`src/rtl/adder_pipe.sv`:
```
// rtl/adder_pipe.sv - pipelined chunked adder/subtractor; NZCV flags port enabled by ADDER_FLAGS_EN
module adder_pipe #(
  parameter int WIDTH  = 64,
  parameter int STAGES = 4
) (
  input  logic             clk,
  input  logic             reset,
  input  logic             in_valid,
  output logic             in_ready,
  input  logic [WIDTH-1:0] a,
  input  logic [WIDTH-1:0] b,
  input  logic             sub,
  output logic             out_valid,
  input  logic             out_ready,
  output logic [WIDTH-1:0] out
`ifdef ADDER_FLAGS_EN
  ,
  output logic [3:0]       flags
`endif
);

  localparam int CHUNK = WIDTH / STAGES;
  // Operand/carry registers exist only between stages; keep one dummy slot when STAGES=1
  localparam int NOPS  = (STAGES > 1) ? STAGES - 1 : 1;

  logic              adv;
  logic [STAGES-1:0] vld_q, vld_d;
  logic [WIDTH-1:0]  res_q [STAGES];
  logic [WIDTH-1:0]  res_d [STAGES];
  logic [WIDTH-1:0]  opa_q [NOPS];
  logic [WIDTH-1:0]  opa_d [NOPS];
  logic [WIDTH-1:0]  opb_q [NOPS];
  logic [WIDTH-1:0]  opb_d [NOPS];
  logic [NOPS-1:0]   cy_q, cy_d;

  logic [WIDTH-1:0]  st_a [STAGES];
  logic [WIDTH-1:0]  st_b [STAGES];
  logic [STAGES-1:0] st_cin;
  logic [CHUNK-1:0]  ch_sum [STAGES];
  logic [STAGES-1:0] ch_cout;

`ifdef ADDER_FLAGS_EN
  logic [3:0] flags_q, flags_d;
`endif

  // Whole pipe moves together whenever the output slot is empty or being drained
  assign adv       = !vld_q[STAGES-1] | out_ready;
  assign in_ready  = adv;
  assign out_valid = vld_q[STAGES-1];
  assign out       = res_q[STAGES-1];
`ifdef ADDER_FLAGS_EN
  assign flags     = flags_q;
`endif

  // Operands seen by each stage: stage 0 from the ports, later stages from the carried copies
  always_comb begin
    for (int k = 0; k < STAGES; k++) begin
      st_a[k] = '0;
      st_b[k] = '0;
    end
    st_cin    = '0;
    st_a[0]   = a;
    st_b[0]   = sub ? ~b : b;
    st_cin[0] = sub;
    for (int k = 1; k < STAGES; k++) begin
      st_a[k]   = opa_q[k-1];
      st_b[k]   = opb_q[k-1];
      st_cin[k] = cy_q[k-1];
    end
  end

  // One CHUNK-wide adder per stage; its carry feeds the next stage one cycle later
  always_comb begin
    for (int k = 0; k < STAGES; k++) begin
      {ch_cout[k], ch_sum[k]} = {1'b0, st_a[k][k*CHUNK +: CHUNK]}
                              + {1'b0, st_b[k][k*CHUNK +: CHUNK]}
                              + {{CHUNK{1'b0}}, st_cin[k]};
    end
  end

  // Next-state: hold everything on a stall, otherwise shift every stage by one
  always_comb begin
    vld_d = vld_q;
    cy_d  = cy_q;
    for (int k = 0; k < STAGES; k++) res_d[k] = res_q[k];
    for (int k = 0; k < NOPS; k++) begin
      opa_d[k] = opa_q[k];
      opb_d[k] = opb_q[k];
    end
`ifdef ADDER_FLAGS_EN
    flags_d = flags_q;
`endif
    if (adv) begin
      vld_d[0]             = in_valid;
      res_d[0]             = '0;
      res_d[0][CHUNK-1:0]  = ch_sum[0];
      for (int k = 1; k < STAGES; k++) begin
        vld_d[k]                  = vld_q[k-1];
        res_d[k]                  = res_q[k-1];
        res_d[k][k*CHUNK +: CHUNK] = ch_sum[k];
      end
      for (int k = 0; k < STAGES - 1; k++) begin
        opa_d[k] = st_a[k];
        opb_d[k] = st_b[k];
        cy_d[k]  = ch_cout[k];
      end
`ifdef ADDER_FLAGS_EN
      // N, Z, C, V registered with the final chunk so they stay aligned with out
      flags_d[3] = res_d[STAGES-1][WIDTH-1];
      flags_d[2] = (res_d[STAGES-1] == '0);
      flags_d[1] = ch_cout[STAGES-1];
      flags_d[0] = (st_a[STAGES-1][WIDTH-1] == st_b[STAGES-1][WIDTH-1]) &
                   (res_d[STAGES-1][WIDTH-1] != st_a[STAGES-1][WIDTH-1]);
`endif
    end
  end

  // Control and result registers; reset drops every in-flight op
  always_ff @(posedge clk) begin
    if (reset) begin
      vld_q <= '0;
      for (int k = 0; k < STAGES; k++) res_q[k] <= '0;
`ifdef ADDER_FLAGS_EN
      flags_q <= '0;
`endif
    end else begin
      vld_q <= vld_d;
      for (int k = 0; k < STAGES; k++) res_q[k] <= res_d[k];
`ifdef ADDER_FLAGS_EN
      flags_q <= flags_d;
`endif
    end
  end

  // Carried operand chunks and inter-stage carries; qualified by the valid bits
  always_ff @(posedge clk) begin
    cy_q <= cy_d;
    for (int k = 0; k < NOPS; k++) begin
      opa_q[k] <= opa_d[k];
      opb_q[k] <= opb_d[k];
    end
  end

endmodule

```
`config.mk`:
```
export PLATFORM = ihp-sg13g2
export DESIGN_NAME = adder_pipe
export DESIGN_NICKNAME = d
export VERILOG_FILES = /design/src/rtl/adder_pipe.sv
export SDC_FILE = /design/constraint.sdc
export NUM_CORES = 1
export LEC_CHECK = 0
export ABC_AREA = 1
export BUFFER_PORTS_ARGS = -buffer_cell sg13g2_buf_2
export CAP_MARGIN = 40
export CORE_UTILIZATION = 30
export DETAILED_ROUTE_END_ITERATION = 12
export PLACE_DENSITY = 0.43
export SLEW_MARGIN = 30
export SYNTH_ARGS = -nofsm -noshare
export SYNTH_HDL_FRONTEND = slang
export SYNTH_SLANG_ARGS = --single-unit
```
`constraint.sdc`:
```
create_clock -name clk -period 2.1 [get_ports clk]
set_input_delay 0 -clock clk [delete_from_list [all_inputs] [get_ports clk]]
set_output_delay 0 -clock clk [all_outputs]
set_load 0.02 [all_outputs]
```
==> impl_metrics.json <==
{
  "syn-mean-instance-area_um2": 16.5,
  "die_area_um2": 126000,
  "cts_tree": "built",
  "finalHoldWorstSlack_ns": 0.0603,
  "starting_density_of_the_core_pct": 30.3,
  "timing_hold_violations_final": 0,
  "r2r_cells": 21,
  "max_freq_mhz": 525,
  "required_worst_endpoint_ns": 2.27,
  "post_drt_via_cell_ratio": 4.85,
  "grt_first_pass_wirelength_um": 86800,
  "core_area_um2": 102000,
  "critPathMaxFanout": 3,
  "numClockSinks": 359,
  "grt_max_degree": 9,
  "drt_first_pass_iters": 4,
  "numPlacedInstances": 2424,
  "instances_no_fill": 2589,
  "dpl.hpwl_um": 43700,
  "netlist_instances": 1869,
  "worst-endpoint-arrival_ns": 2.07,
  "layout.core_utilization_pct": 38.9,
  "routed-via-count": 12600,
  "cts-root-buf": "sg13g2_buf_16",
  "taps": 0,
  "wl_metal2_um": 25800,
  "clock_latency_ns": 0.29,
  "area_growth_pct": 28.3,
  "tritoncts.num_buffers": 54,
  "run_status": "complete, no violations",
  "synth.cell_area_um2": 30800,
  "skew_ns": 0.00670,
  "final_cell_mix": "sg13g2_tiehi, sg13g2_dfrbpq_1, sg13g2_o21ai_1",
  "power.ir.vdd_worst_uv": 7320,
  "final_period_minus_worst_setup_slack_ns": 1.90,
  "ant_nets": 0,
  "grt_pass1_vias": 13800,
  "postPlaceCellArea_um2": 35300,
  "grt_use_total_pct": 5.76,
  "final_nets": 2720,
  "synth-seq-cells": 359,
  "avgRoutedWirePerCell_um": 21.6,
  "crit_path_start_kind": "primary input",
  "boundary_pins": 199,
  "h-tree-depth": 3,
  "num_antenna_cells": 0,
  "synth_seq_area_share_pct": 57.1,
  "metal4_wirelength_um": 49,
  "slew_viol_final": 0,
  "stdcell_area_um2": 39500,
  "ys_types": 24,
  "worst_pin_slew_ns": 0.325,
  "grt_antenna_before_repair": 0,
  "cap_viol_max_count": 0,
  "placement_rows": 84,
  "die_w_um": 356,
  "fin_crit_sh_pct": 90.7,
  "setup_cp_type": "in -> reg",
  "die_y_um": 356,
  "final_common_cell": "sg13g2_tiehi",
  "power.leakage_nw": 4090,
  "wl_metal3_um": 30000,
  "setup_viol": 0,
  "post_route_cells_drive_above_1_share_pct": 12.0,
  "hold_path_class": "in -> reg",
  "synth-warning-count": 3,
  "grt_overflow_total": 0,
  "pins_over_their_fanout_limit": 0,
  "min_path_cells": 5,
  "timing.max_slew.rel_slack_pct": 87.1,
  "place_congestion": 0.484,
  "dr.first_iter.drc_count": 317,
  "totalWireLength_um": 55800,
  "critical_path_endpoint_category": "flop",
  "clk_pin_slew_worst_paths_ns": 0.02,
  "power.density_cell_area_nw_per_um2": 465,
  "detail_route.drc_violations": 0,
  "max-clock-path-buffers": 3,
  "port_buffers": 198
}
==> synthesized netlist by cell type <==
cell type          n  share of area [%]
sg13g2_nand2b_2    1              0.047
sg13g2_tiehi       1              0.024
sg13g2_nand3_1    27               0.79
sg13g2_nand2b_1   30               0.88
sg13g2_inv_2       1              0.024
sg13g2_inv_1     199                3.5
sg13g2_xor2_1     49                2.3
sg13g2_nand2_1   238                5.6
sg13g2_buf_16      1               0.15
sg13g2_nor2_1    107                2.5
sg13g2_a21oi_2     2              0.094
sg13g2_nor2_2      1              0.035
sg13g2_dfrbpq_1  359                 57
sg13g2_nand3b_1    3               0.12
sg13g2_buf_1     165                3.9
sg13g2_nor2b_1    11               0.32
sg13g2_or2_1       1              0.029
sg13g2_nand2_2    30                1.1
sg13g2_mux2_1     35                2.1
sg13g2_xnor2_1    88                4.1
sg13g2_a22oi_1     1              0.035
sg13g2_a21oi_1   246                7.2
sg13g2_o21ai_1   270                7.9
sg13g2_and2_1      3              0.088
==> worst max-delay path, cell delays in order <==
cell and delay, ns:
sg13g2_dlygate4sd3_1 0.35, sg13g2_buf_2 0.08, sg13g2_nand2_1 0.05, sg13g2_o21ai_1 0.08
sg13g2_a21oi_2 0.11, sg13g2_o21ai_1 0.29, sg13g2_nand3_1 0.15, sg13g2_nand2_2 0.07
sg13g2_nand2_2 0.05, sg13g2_nand2_2 0.04, sg13g2_nand3_1 0.11, sg13g2_nand2_2 0.05
sg13g2_nand3_1 0.09, sg13g2_nand2_2 0.06, sg13g2_nand2_2 0.05, sg13g2_nand3_1 0.06
sg13g2_nand3_1 0.13, sg13g2_nand2_2 0.06, sg13g2_nand2_2 0.05, sg13g2_nand2_2 0.04
sg13g2_nand2_2 0.05, sg13g2_a21oi_2 0.05
==> final timing paths <==
path / startpoint / end / slack, ns
worst min-delay path: a[15] / cy_q[0] / 0.06
worst max-delay path: a[0] / res_q[0][15] / 0.20
worst max register to register: opb_q[0][16] / res_q[0][94] / 0.22
worst min register to register: res_q[0][75] / res_q[0][75] / 0.28
==> state kept, by name, summed over array words and instances, names as in the netlist <==
register / flops
vld_q: 4
cy_q: 3
opb_q: 96
res_q: 160
opa_q: 96
==> final cells by class <==
type                            count  area, um2
Fill cell                        6458      62100
Clock buffer                       57       2590
Tie cell                          359       2610
Sequential cell                   359      17600
Timing Repair Buffer              470       4770
Multi-Input combinational cell   1143      10900
Clock inverter                      1       5.44
Inverter                          200       1090
==> power breakdown <==
part           internal [mW]  switching (mW)  total [mW]
sequential              10.2           0.290        10.5
combinational          0.863            1.02        1.89
clock                   3.95            2.07        6.02
==> what timing repair did <==
action,in CTS,in global routing
setup buffers,0,7
hold buffers,100,0
endpoints found under the hold margin,99,0
setup endpoints to repair,0,6
resized for setup,0,4
==> through the flow <==
stage,power [mW],setup TNS [ns],setup WS [ns]
6_report,18.4,0,0.195
3_5_place_dp,12.4,0,0.0385
2_1_floorplan,11.8,0,0.414
3_3_place_gp,12.3,0,0.109
4_1_cts,18.6,0,0.172
5_1_grt,19.1,-0.0129,-0.0129
==> layer usage <==
metal	GRT usage, %	up-vias	part of all wire, %
Metal4	0	0	0.088
Metal1	-	7323	-
Metal3	11.4	16	54
Metal2	11.6	5216	46
Metal5	0	-	0
==> cell families (layout without fill, tap and decap cells) <==
family          count (synthesis)  after routing  share of synthesized area, %
xor+xnor                      137            137                          6.45
flops                         359            359                          57.1
other cells                     1            359                        0.0235
simple gates                  452            452                          11.5
buf+inv                       366            728                          7.57
mux                            35             35                          2.06
compound gates                519            519                          15.3
Power figures use the tool's default switching activity.
